$ cat config.mk
export PLATFORM = asap7
export DESIGN_NAME = disp_btn_ctrl
export DESIGN_NICKNAME = d
export VERILOG_FILES = /design/src/rtl/disp_btn_ctrl.sv
export SDC_FILE = /design/constraint.sdc
export NUM_CORES = 1
export LEC_CHECK = 0
export BUFFER_PORTS_ARGS = -buffer_cell BUFx2_ASAP7_75t_R
export CORE_MARGIN = 1
export CORE_UTILIZATION = 40
export CORNER = WC
export DETAILED_ROUTE_END_ITERATION = 6
export GPL_ROUTABILITY_DRIVEN = 0
export GPL_TIMING_DRIVEN = 0
export PLACE_DENSITY_LB_ADDON = 0.25
export SLEW_MARGIN = 25
export SYNTH_ARGS = -nofsm -noshare
export SYNTH_HDL_FRONTEND = slang
export SYNTH_SLANG_ARGS = --single-unit
$ cat constraint.sdc
# times in ps, capacitances in fF
create_clock -name clk -period 860 [get_ports clk]
set_clock_uncertainty 10 [all_clocks]
set_input_delay 43 -clock clk [delete_from_list [all_inputs] [get_ports clk]]
set_output_delay 43 -clock clk [all_outputs]
set_load 1 [all_outputs]
$ cat src/rtl/disp_btn_ctrl.sv
// rtl/disp_btn_ctrl.sv - synchronise and debounce three push-buttons into ch/pc toggles and a step pulse
module disp_btn_ctrl #(
    parameter int   CNT_W   = 16,
    parameter logic CH_INIT = 1'b0,
    parameter logic PC_INIT = 1'b0
) (
    input  logic       clk,
    input  logic       rst_n,
    input  logic       btn_ch,
    input  logic       btn_pc,
    input  logic       btn_step,
    output logic       ch,
    output logic       pc,
    output logic       step,
    output logic [2:0] btn_lvl
);

    typedef enum logic [1:0] {IDLE, PRS_WAIT, PRESSED, REL_WAIT} state_t;

    localparam logic [CNT_W-1:0] CNT_MAX = '1;

    logic [2:0] raw;
    logic [2:0] press;

    assign raw = {btn_step, btn_pc, btn_ch};

    for (genvar i = 0; i < 3; i++) begin : g_btn
        logic             q1;
        logic             q2;
        logic             lvl_q;
        state_t           state;
        logic [CNT_W-1:0] cnt;

        always_ff @(posedge clk or negedge rst_n) begin
            if (!rst_n) begin
                q1 <= 1'b0;
                q2 <= 1'b0;
            end else begin
                q1 <= raw[i];
                q2 <= q1;
            end
        end

        // Press is decoded combinationally so the downstream toggle lands on the same edge as PRESSED.
        assign press[i]   = (state == PRS_WAIT) && q2 && (cnt == CNT_MAX);
        assign btn_lvl[i] = lvl_q;

        always_ff @(posedge clk or negedge rst_n) begin
            if (!rst_n) begin
                state <= IDLE;
                cnt   <= '0;
                lvl_q <= 1'b0;
            end else begin
                case (state)
                    IDLE: begin
                        if (q2) begin
                            state <= PRS_WAIT;
                            cnt   <= '0;
                        end
                    end
                    PRS_WAIT: begin
                        if (!q2) begin
                            state <= IDLE;
                            cnt   <= '0;
                        end else if (cnt == CNT_MAX) begin
                            state <= PRESSED;
                            cnt   <= '0;
                            lvl_q <= 1'b1;
                        end else begin
                            cnt <= cnt + 1'b1;
                        end
                    end
                    PRESSED: begin
                        if (!q2) begin
                            state <= REL_WAIT;
                            cnt   <= '0;
                        end
                    end
                    REL_WAIT: begin
                        if (q2) begin
                            state <= PRESSED;
                            cnt   <= '0;
                        end else if (cnt == CNT_MAX) begin
                            state <= IDLE;
                            cnt   <= '0;
                            lvl_q <= 1'b0;
                        end else begin
                            cnt <= cnt + 1'b1;
                        end
                    end
                    default: begin
                        state <= IDLE;
                        cnt   <= '0;
                        lvl_q <= 1'b0;
                    end
                endcase
            end
        end
    end

    always_ff @(posedge clk or negedge rst_n) begin
        if (!rst_n) begin
            ch   <= CH_INIT;
            pc   <= PC_INIT;
            step <= 1'b0;
        end else begin
            if (press[0]) ch <= ~ch;
            if (press[1]) pc <= ~pc;
            step <= press[2];
        end
    end

endmodule
## Yosys cells after proc, flatten, opt, wreduce, memory -nomap -nowiden

Index checks and enable logic that the tools add are counted.

| storage, ports and cells | value |
|---|---|
| register bits after elaboration | 66 |
| input port bits | 5 |
| output and inout port bits | 6 |
| logic and storage cells | 134 |

| cells by class | value |
|---|---|
| add/sub/neg operators | 3 |
| equality and inequality tests | 36 |
| mux-type cells | 54 |
| bitwise logic cells | 2 |
| reductions and logical operators | 21 |

Operator list:

| kind | number |
|---|---|
| $mux 16 | 15 |
| $pmux 16 s4 | 3 |
| $add 16x1->16 const B | 3 |
| $eq 16x16->1 const B | 3 |
| $mux 2 | 18 |
| $ne 2x2->1 const B | 15 |
| $pmux 2 s4 | 3 |
| $reduce_and 5->1 | 3 |
| $eq 2x2->1 const B | 6 |
| $mux 1 | 12 |
| $reduce_and 4->1 | 3 |
| $ne 3x2->1 const B | 3 |
| $ne 3x3->1 const B | 3 |
| $eq 2x1->1 const B | 3 |
| $logic_and 1x1->1 | 6 |
| $logic_not 2->1 | 3 |
| $ne 2x1->1 const B | 3 |
| $pmux 1 s2 | 3 |
| $reduce_and 2->1 | 3 |
| $reduce_bool 2->1 | 3 |
| $not 1->1 | 2 |

## Depth between registers and ports, before layout

Gate-level depths: netlist of run 1.

| logic depth | value |
|---|---|
| depth after elaboration | 4 |
| mapped depth | 8 |
| gate-level depth less buffers | 5 |

## Least setup slack after synthesis of run 1

OpenSTA, ideal clock, no wires.

| path | value |
|---|---|
| path kind | register to register |
| start point | reg g_btn[1].cnt[0] |
| end point | reg pc |
| setup time | 34.2 ps |
| arrival time | 460.5 ps |
| data required time | 815.8 ps |
| slack | 355.3 ps |
| stages on the path, launching flop included | 7 |
| buffers on the path | 1 |
| period minus slack after synthesis | 504.7 ps |
| cells stage by stage | DFFASRHQNx1 -> OR4x1 -> OR3x1 -> BUFx2 -> OR3x1 -> OR4x1 -> XNOR2x2 |

| on the way | value |
|---|---|
| word-level cells in the longest chain between the ends | 2 |

RTL lines:

| element | RTL line | source |
|---|---|---|
| start, declared | 32 | `logic [CNT_W-1:0] cnt;` |
| start signal, assigned | 70 | `cnt <= cnt + 1'b1;` |
| start signal, assigned | 88 | `cnt <= cnt + 1'b1;` |
| $eq 16x16->1 | 45 | `assign press[i] = (state == PRS_WAIT) && q2 && (cnt == CNT_MAX);` |
| $logic_and 1x1->1 | 45 |  |
| end signal, assigned | 108 | `if (press[1]) pc <= ~pc;` |
| end, declared | 13 | `output logic pc,` |

No other way between the ends.
A chain may end at the register's enable or synchronous reset.

## Final worst setup path of run 1

Ends and elaborated chain as after synthesis.

==> results of run 1 <==
## worst max-delay path: stages (launching register included)
cell and delay [ps]:
DFFASRHQNx1 122, OR4x1 85, OR3x1 51, BUFx2 44, OR3x1 71, OR4x1 81, XNOR2x2 50
## path summary, 6_finish.rpt
check,depth (start not counted),slack [ps],endpoint
hold / removal,4,13,g_btn[0].lvl_q
hold reg to reg,1,58,g_btn[1].q2
setup reg to reg,6,315,pc
min in group clk,4,18,g_btn[2].q1
max in group asynchronous,4,769,g_btn[2].cnt[9]
setup / recovery,6,315,pc
## metal layers
metal  GRT usage [%]  up-vias
M3              11.9      126
M5              1.98        0
M2              13.5     1981
M7                 0        -
M4              1.89       19
M6                 0        0
M1                 -     1403
## flip-flops by register name, summed over array words and instances, names as in the netlist
signal / flops
step: 1
pc: 1
g_btn.q2: 3
g_btn.q1: 3
g_btn.cnt: 48
ch: 1
g_btn.lvl_q: 3
g_btn.state: 6
## area by class of cell
| class | instances | share of cell area (%) |
|---|---|---|
| clock inverters | 4 | 0.501 |
| inverters | 59 | 4.22 |
| repair buffers | 24 | 3.63 |
| flip-flops and latches | 66 | 40.9 |
| plain buffers | 25 | 3.32 |
| multi-input cells | 222 | 36.6 |
| clock buffers | 12 | 2.20 |
| tie cells | 66 | 4.72 |
| well taps | 82 | 3.91 |
## power by group through the flow
| stage | Clock, mW | Sequential [mW] | Combinational (mW) |
|---|---|---|---|
| finish | 0.0487 | 0.0436 | 0.0135 |
| CTS | 0.0501 | 0.0436 | 0.0134 |
| global route | 0.0522 | 0.0436 | 0.0143 |
| global placement | 0 | 0.0448 | 0.0118 |
| floorplan | 0 | 0.0447 | 0.00943 |
| detailed placement | 0 | 0.0448 | 0.0127 |
## stage by stage
stage,hold WS (ps),power (mW),worst slack (ps),cell area [um2]
floorplan,4.75,0.0541,355,54.9
global placement,40.0,0.0567,322,58.0
detailed placement,39.9,0.0575,322,58.6
CTS,9.34,0.107,315,61.1
global route,7.46,0.110,302,61.1
finish,13.5,0.106,315,61.1
## Yosys cell counts, drive strengths merged
| cell type | n | area [um2] |
|---|---|---|
| XNOR2 | 5 | 0.816 |
| OAI22 | 2 | 0.292 |
| NOR2 | 21 | 1.84 |
| AOI21 | 5 | 0.583 |
| NOR3 | 1 | 0.160 |
| OAI21 | 13 | 1.52 |
| OR2 | 14 | 1.22 |
| AOI22 | 1 | 0.146 |
| AO32 | 8 | 0.933 |
| BUF | 25 | 2.03 |
| DFFASRHQN | 66 | 25.0 |
| AO22 | 4 | 0.525 |
| OA31 | 2 | 0.437 |
| AOI211 | 1 | 0.175 |
| AND5 | 2 | 0.233 |
| AND2 | 5 | 0.437 |
| OA21 | 15 | 1.53 |
| AND4 | 5 | 0.510 |
| INV | 59 | 2.58 |
| AND3 | 16 | 1.40 |
| AO221 | 4 | 0.583 |
| OR4 | 13 | 1.33 |
| OA211 | 3 | 0.350 |
| NAND2 | 12 | 1.05 |
| TIEHI | 1 | 0.0437 |
| OR5 | 5 | 0.583 |
| OR3 | 20 | 1.75 |
| AO21 | 45 | 3.94 |
## kinds of logic after synthesis
group                     count (synthesis)
and+or+nand+nor                         114
AOI/OAI and AO/OA                       103
buffers and inverters                    84
DFF                                      66
xor gates and xnor gates                  5
other                                     1
## repair_timing
item | CTS | global route
hold endpoints to repair | 45 | 0
setup endpoints to repair | 0 | 0
hold buffers | 12 | 0
==> key figures, run 1 <==
Timing
  – Least-Margin Pin Slew: 131 ps
  – Max-slew violations: 0
  – Final worst path period share: 63.3%
  – Final setup viols: 0
  – Final min period: 545 ps
  – TNS Setup: 0 ps
  – Worst rel slew slack: 59.0%
  – FMAX: 1840 MHz
  – Final hold viol count: 0
  – RSZ-0062 raised after global routing: no

GRT
  – Vias in the first global route: 3170
  – Grt ovf: 0
  – First-pass GRT wire length: 1400 um
  – Total global routing track utilization: 5.97%
  – Largest net degree at the start of global routing: 30

Power and ir drop
  – Switch share: 32.4%
  – Internal: 70.9 uW
  – Sw Pwr: 34.3 uW
  – Max IR drop VDD: 0.695 mV
  – Sequential Power Share: 41.2%
  – Leakage power: 600 nW
  – PwrDens: 1730 mW/mm2
  – Clock share of power: 46.1%
  – Combinational cell fraction of total power: 12.7%

Floorplanning
  – Num ports: 11
  – Die area: 180 um2
  – Chip Height: 13.4 um
  – Die width: 13.4 um
  – Core Footprint: 126 um2
  – Rows: 41
  – Initial Util: 41.4%

Clocking
  – CTS H-tree lvls: 3
  – Post-CTS Setup Inserts: 0
  – CTS tree: built
  – Root buffer cell: BUFx4
  – Clk pin slew, worst setup/hold paths: 34 ps
  – Post-cts resize count: 0
  – Clock buffer depth: 2
  – Sink Count: 66
  – TritonCTS buffer count: 9
  – Worst skew pair latency: 91 ps

Route
  – M3 WL: 428 um
  – Count of antenna-violating nets left after detailed routing: 0
  – WL M2: 341 um
  – DR WL/cell: 1.49 um
  – Routed length on M4: 48 um
  – DRC: 0
  – DR vias/cell: 6.30
  – DR top layer: M5
  – Via count: 3529
  – DR pass1 iterations: 3
  – 1st-iter DRT viols: 93
  – WL final: 837 um

Cells and area
  – Area of the multi-input gates: 22.3 um2
  – Ant. Diodes: 0
  – Syn-to-layout area delta: 17.5%
  – Layout cell share with drive strength beyond 1: 22.6%
  – Nets: 478
  – FF+latch area: 25.0 um2
  – Fill count: 630
  – Commonest cells after routing, fill and taps aside: 66 x DFFASRHQNx1, 66 x TIEHIx1, 59 x INVx1
  – Finished Core Util: 48.7%
  – Non-filler cells in the finished layout: 560

Placed design
  – HPWL after detailed placement: 596 um
  – Number of instances in the placed design: 532
  – Count of buffers from port buffering: 10

Setup path
  – Reg2reg start: g_btn[1].cnt[0]
  – CP max FO: 7
  – Worst setup startpoint: g_btn[1].cnt[0]
  – Worst setup path class: flip-flop to flip-flop
  – WP data required: 913 ps
  – Crit path DAT: 597 ps
  – Element type at the critical path end: flip-flop
  – Setup crit start kind: flip-flop

Logic synthesis
  – Post-synthesis compound-gate area fraction: 21.2%
  – Netlist cell types: 31
  – Post-synthesis xor/xnor area fraction: 1.57%
  – Warnings from Yosys: 1
  – Largest family of logic cells by synthesized area: compound AO/OA/AOI/OAI gates
  – Syn Area/Cell: 0.139 um2
  – Post-synthesis adder-cell area fraction: 0%
  – Syn Inst Count: 373
  – Simple-gate share of the synthesized area: 20.2%
  – Fraction of the yosys area taken by sequential cells: 48.1%
  – #FFs+latches synth: 66
  – Netlist Area Pre-Place: 52.0 um2

Flow run
  – Number of max-cap violations: 0

Hold path
  – Hold Crit Class: primary input to asynchronous set/reset pin

Run status
  – Outcome: finished, final reports clean
No activity file was read; power rests on OpenSTA's default activity.
==> inputs of run 2 (changes only) <==
--- a/config.mk
+++ b/config.mk
@@ -5,6 +5,7 @@
 export SDC_FILE = /design/constraint.sdc
 export NUM_CORES = 1
 export LEC_CHECK = 0
+export ABC_AREA = 1
 export BUFFER_PORTS_ARGS = -buffer_cell BUFx2_ASAP7_75t_R
 export CORE_MARGIN = 1
 export CORE_UTILIZATION = 40
==> constraint.sdc (replaced) <==
# times in ps, capacitances in fF
create_clock -name clk -period 464 [get_ports clk]
set_clock_uncertainty 10 [all_clocks]
set_input_delay 23.2 -clock clk [delete_from_list [all_inputs] [get_ports clk]]
set_output_delay 23.2 -clock clk [all_outputs]
set_load 1 [all_outputs]
==> key figures, run 2 <==
Floorplanning
  – Die width: 13.8 um
  – Rows: 43
  – Core Footprint: 137 um2
  – Initial Util: 40.9%
  – Die area: 191 um2
  – Num ports: 11
  – Chip Height: 13.8 um

Setup path
  – Worst setup startpoint: g_btn[0].cnt[0]
  – Flop-to-flop setup slack: 25 ps
  – WP data required: 510 ps
  – R2r endpoint: g_btn[0].cnt[4]
  – Setup crit end: g_btn[0].cnt[4]
  – Element type at the critical path end: flip-flop
  – Setup crit start kind: flip-flop
  – Worst Reg2Reg Path Length in Cells: 7
  – Crit path DAT: 485 ps
  – Reg2reg start: g_btn[0].cnt[0]
  – CP max FO: 10
  – Worst setup path class: flip-flop to flip-flop

Route
  – WL final: 819 um
  – DR WL/cell: 1.46 um
  – DRC: 0
  – M3 WL: 409 um
  – 1st-iter DRT viols: 76
  – Count of antenna-violating nets left after detailed routing: 0
  – WL M2: 345 um
  – Via count: 3343
  – DR vias/cell: 5.95
  – Routed length on M4: 41 um
  – DR pass1 iterations: 2

Logic synthesis
  – #FFs+latches synth: 66
  – Syn Inst Count: 365
  – Syn Area/Cell: 0.153 um2
  – Area leader, netlist: DFFASRHQNx1
  – Async set or reset register ratio after synthesis: 100%
  – Netlist Area Pre-Place: 55.9 um2
  – Top_reg_cell synth: DFFASRHQNx1
  – Most common cell in the netlist: DFFASRHQNx1
  – Synth top area cells: DFFASRHQNx1 45%, OAI22x1 7.3%, NAND2x1 6.7%, XOR2x2 6.3%, NOR2x1 6.1%
  – Top cell type's share of synthesized area: 44.8%
  – Fraction of the yosys area taken by sequential cells: 44.8%
  – Synth top cells by count: 66 x DFFASRHQNx1, 49 x INVx1, 43 x NAND2x1, 39 x NOR2x1, 28 x OAI22x1
  – Warnings from Yosys: 1
  – Netlist cell types: 27

Flow run
  – Number of max-cap violations: 0

Clocking
  – Root buffer cell: BUFx4
  – TritonCTS buffer count: 9
  – Clk pin slew, worst setup/hold paths: 35 ps
  – CTS H-tree lvls: 3
  – Worst skew pair latency: 93 ps
  – Clock buffer depth: 2
  – CTS tree: built
  – Post-cts resize count: 0
  – Sink Count: 66

Timing
  – Max-slew violations: 0
  – Final min period: 439 ps
  – Worst rel slew slack: 57.2%
  – Hold_ws: 8.69 ps
  – FMAX: 2280 MHz
  – RSZ-0062 raised after global routing: no
  – Final setup viols: 0
  – Final worst path period share: 94.6%
  – Final setup margin: 24.8 ps
  – Least-Margin Pin Slew: 137 ps
  – Final hold viol count: 0
  – TNS Setup: 0 ps

GRT
  – Total global routing track utilization: 5.74%
  – Grt ovf: 0
  – First-pass GRT wire length: 1430 um
  – Largest net degree at the start of global routing: 30
  – Vias in the first global route: 3198

Power and ir drop
  – PwrDens: 5040 mW/mm2
  – Max IR drop VDD: 2.65 mV
  – Leakage power: 620 nW

Cells and area
  – Ant. Diodes: 0
  – Nets: 476
  – Leading registers by flop count: g_btn.cnt x48, g_btn.state x6
  – Commonest cells after routing, fill and taps aside: 66 x DFFASRHQNx1, 66 x TIEHIx1, 49 x INVx1
  – Max FFs per register: 48
  – Non-filler cells in the finished layout: 562
  – Layout cell share with drive strength beyond 1: 25.8%
  – Largest Register: g_btn.cnt
  – Syn-to-layout area delta: 17.7%

Placed design
  – HPWL after detailed placement: 594 um
  – Number of instances in the placed design: 528
  – Post-Place Worst Slack: 20.0 ps
  – Count of buffers from port buffering: 10

Run status
  – Outcome: finished, final reports clean

Hold path
  – Hold Crit Class: primary input to asynchronous set/reset pin
-- run 2: cell count changes after synthesis, sizes merged, moves of 13 or more --
cell	change
OAI22	+26
BUF	-16
NOR2	+21
XOR2	+22
AO21	-40
OR4	-13
OAI21	+13
NAND2	+38
-- run 2: layout make-up --
| type | instances | area [um2] |
|---|---|---|
| multi-input combinational | 238 | 27.7 |
| clock buffer | 13 | 1.65 |
| tap | 86 | 2.51 |
| inverter | 51 | 2.26 |
| sequential | 66 | 25.0 |
| clock inverter | 3 | 0.233 |
| buffer | 9 | 0.831 |
| timing repair buffer | 30 | 2.65 |
| fill | 711 | 70.9 |
| tie | 66 | 2.89 |
-- run 2: critical path, stage by stage (launching register included) --
cell and delay (ps):
DFFASRHQNx1 121, NOR2x2 40, NAND2x2 35, NOR2x2 39, NAND3x2 43, NAND2x2 39
BUFx6f 48, OAI22x1 24
-- run 2: layer usage --
metal,GRT usage (%),up-vias,share of wire [%]
M1,-,1310,-
M2,13.0,1898,42
M3,11.3,114,50
M4,1.57,21,5.0
M5,2.34,0,2.8
M6,0,0,0
M7,0,-,0
-- run 2: cell families (layout without fill, tap and decap cells) --
kind of cell,count (synthesis),in the layout,share of synthesized area [%]
AOI/OAI and AO/OA,76,76,17.1
xor gates and xnor gates,36,36,10.3
buffers and inverters,60,106,5.53
DFF,66,66,44.8
other,1,66,0.0783
and+or+nand+nor,126,126,22.2
-- run 2: what timing repair did --
item	in CTS	in global routing
hold endpoints to repair	40	0
endpoints found under the setup margin	0	3
setup buffers	0	2
hold buffers	16	0
-- run 2: stage by stage --
step,instance area [um2],power [mW],util [%]
global route,65.8,0.347,48.1
global placement,62.0,0.227,45.3
floorplan,58.7,0.212,-
detailed placement,62.6,0.229,45.8
CTS,65.6,0.333,48.0
finish,65.8,0.331,48.1
-- run 2: worst min-delay path by stage --
stage | cells past startpoint | end | from | slack [ps]
floorplan | 0 | ch | rst_n | -15
CTS | 5 | g_btn[0].state[0] | rst_n | 7
finish | 5 | ch | rst_n | 9
global placement | 1 | g_btn[1].q1 | btn_pc | 20
detailed placement | 1 | g_btn[1].q1 | btn_pc | 20
global route | 5 | g_btn[0].lvl_q | rst_n | 5
-- run 2: where the power goes --
part / internal [mW] / leakage, nW / switching (mW) / total [mW]
clock network: 0.0534 / 32.5 / 0.0479 / 0.101
registers: 0.100 / 127 / 0.0167 / 0.117
logic: 0.0435 / 460 / 0.0690 / 0.113
==> inputs of run 3 (changes only) <==
--- a/config.mk
+++ b/config.mk
@@ -10,10 +10,12 @@
 export CORE_MARGIN = 1
 export CORE_UTILIZATION = 40
 export CORNER = WC
+export CTS_CLUSTER_SIZE = 10
 export DETAILED_ROUTE_END_ITERATION = 6
 export GPL_ROUTABILITY_DRIVEN = 0
 export GPL_TIMING_DRIVEN = 0
 export PLACE_DENSITY_LB_ADDON = 0.25
+export RECOVER_POWER = 100
 export SLEW_MARGIN = 25
 export SYNTH_ARGS = -nofsm -noshare
 export SYNTH_HDL_FRONTEND = slang
==> key figures, run 3 (same netlist as run 2, synthesis figures left out) <==
Cells and area
  – Commonest cells after routing, fill and taps aside: 66 x DFFASRHQNx1, 66 x TIEHIx1, 49 x INVx1
  – Max FFs per register: 48
  – Ant. Diodes: 0
  – Leading registers by flop count: g_btn.cnt x48, g_btn.state x6
  – Finished Core Util: 47.8%
  – Layout cell share with drive strength beyond 1: 25.8%
  – Largest Register: g_btn.cnt
  – Syn-to-layout area delta: 16.9%
  – Non-filler cells in the finished layout: 562
  – Nets: 476

Power and ir drop
  – Combinational cell fraction of total power: 33.8%
  – Max IR drop VDD: 2.59 mV
  – Total power: 330 uW
  – Sw Pwr: 133 uW
  – Switch share: 40.5%
  – Internal: 196 uW
  – Clock share of power: 30.7%
  – PwrDens: 5050 mW/mm2
  – Leakage power: 609 nW
  – Sequential Power Share: 35.4%

GRT
  – Grt M2 use: 13.0%
  – Total global routing track utilization: 5.74%
  – GR Util M4: 1.57%
  – Grt ovf: 0
  – Largest net degree at the start of global routing: 30
  – Vias in the first global route: 3198
  – GR peak layer: M2
  – M3 usage: 11.3%
  – First-pass GRT wire length: 1430 um

Route
  – Routed length on M4: 42 um
  – WL M2: 342 um
  – DR pass1 iterations: 2
  – DRC: 0
  – DR WL/cell: 1.46 um
  – M3 WL: 409 um
  – WL final: 818 um
  – 1st-iter DRT viols: 64
  – Via count: 3344
  – DR vias/cell: 5.95
  – Count of antenna-violating nets left after detailed routing: 0

Timing
  – Worst rel slew slack: 39.6%
  – Final hold viol count: 0
  – FMAX: 2280 MHz
  – Max-slew violations: 0
  – TNS Setup: 0 ps
  – RSZ-0062 raised after global routing: no
  – Final setup viols: 0
  – Least-Margin Pin Slew: 193 ps
  – Final min period: 439 ps
  – Final worst path period share: 94.6%
  – Final setup margin: 24.8 ps

Setup path
  – Element type at the critical path end: flip-flop
  – Worst setup path class: flip-flop to flip-flop
  – Sequence of cells on the critical path: NOR2x2 -> NAND2x2 -> NOR2x2 -> NAND3x2 -> NAND2x2 -> BUFx6f -> OAI22x1
  – CP Buf/Inv Count: 1
  – CP max FO: 10
  – Worst Reg2Reg Path Length in Cells: 7
  – Setup crit start kind: flip-flop
  – Levels on crit path: 7
  – CP top delay family: simple AND/OR/NAND/NOR gates
  – WP data required: 510 ps
  – Largest stage delay on the critical path: 121 ps
  – Slowest stage cell, crit path: DFFASRHQNx1
  – Crit path DAT: 485 ps

Hold path
  – Hold Path Cell Cnt: 5
  – Hold Crit Class: primary input to flip-flop

Placed design
  – HPWL after detailed placement: 594 um
  – Number of instances in the placed design: 528
  – Post-Place Worst Slack: 20.0 ps
  – Count of buffers from port buffering: 10

Floorplanning
  – Core Footprint: 137 um2
  – Die width: 13.8 um
  – Num ports: 11
  – Rows: 43
  – Die area: 191 um2
  – Initial Util: 40.9%
  – Chip Height: 13.8 um

Clocking
  – CTS tree: built
  – Worst skew pair latency: 93 ps
  – Root buffer cell: BUFx4
  – CTS H-tree lvls: 3
  – Clock buffer depth: 2
  – Sink Count: 66
  – Clk pin slew, worst setup/hold paths: 34 ps
  – TritonCTS buffer count: 9

Flow run
  – Number of max-cap violations: 0

Run status
  – Outcome: finished, final reports clean
==> run 3: changes by cell type in the layout (fill, tap and decap cells not counted) <==
| cell | delta |
|---|---|
| BUFx4f | -1 |
| BUFx2 | +2 |
| BUFx3 | +1 |
| BUFx16f | -1 |
| BUFx12f | -1 |
==> run 3: power groups by stage <==
stage,Combinational [mW],Sequential [mW],Clock (mW)
finish,0.111,0.117,0.101
detailed placement,0.109,0.120,0
global placement,0.107,0.120,0
CTS,0.112,0.117,0.104
global route,0.118,0.118,0.109
floorplan,0.0945,0.118,0
==> run 3: area by class of cell <==
type	count	area (um2)
Tap cell	86	2.51
Inverter	51	2.26
Multi-Input combinational cell	238	27.7
Fill cell	715	71.4
Timing Repair Buffer	30	2.22
Sequential cell	66	25.0
Buffer	9	0.802
Clock buffer	13	1.65
Tie cell	66	2.89
Clock inverter	3	0.233
==> run 3: final timing paths <==
kind / from / to / slack (ps)
max: g_btn[0].cnt[0] / g_btn[0].cnt[4] / 25
min: btn_ch / g_btn[0].q1 / 21
max reg2reg: g_btn[0].cnt[0] / g_btn[0].cnt[4] / 25
min reg2reg: g_btn[2].q1 / g_btn[2].q2 / 58
max in group asynchronous: rst_n / g_btn[2].cnt[8] / 238
min in group asynchronous: rst_n / ch / 32
==> run 3: per-stage QoR <==
stage,area (um2),hold slack (ps)
global route,65.3,14.1
CTS,65.6,6.82
global placement,62.0,20.1
finish,65.3,21.0
detailed placement,62.6,20.1
floorplan,58.7,-15.0
==> run 3: worst register-to-register path: cells and delay by family, from the launching register on <==
family	cells	stage delay, ps
flip-flops	1	121
buffers and inverters	1	49
AND/OR/NAND/NOR	5	198
AO/OA/AOI/OAI	1	25
==> run 3: routing by layer <==
layer | share of wire, % | vias up
M2 | 42 | 1899
M1 | - | 1310
M3 | 50 | 114
M5 | 2.8 | 0
M6 | 0 | 0
M7 | 0 | -
M4 | 5.1 | 21
==> run 3: what timing repair did <==
| action | 4_1_cts | 5_1_grt |
|---|---|---|
| endpoints found under the setup margin | 0 | 3 |
| resized for setup | 0 | 0 |
| setup buffers | 0 | 2 |
| hold buffers | 16 | 0 |
| hold endpoints to repair | 40 | 0 |
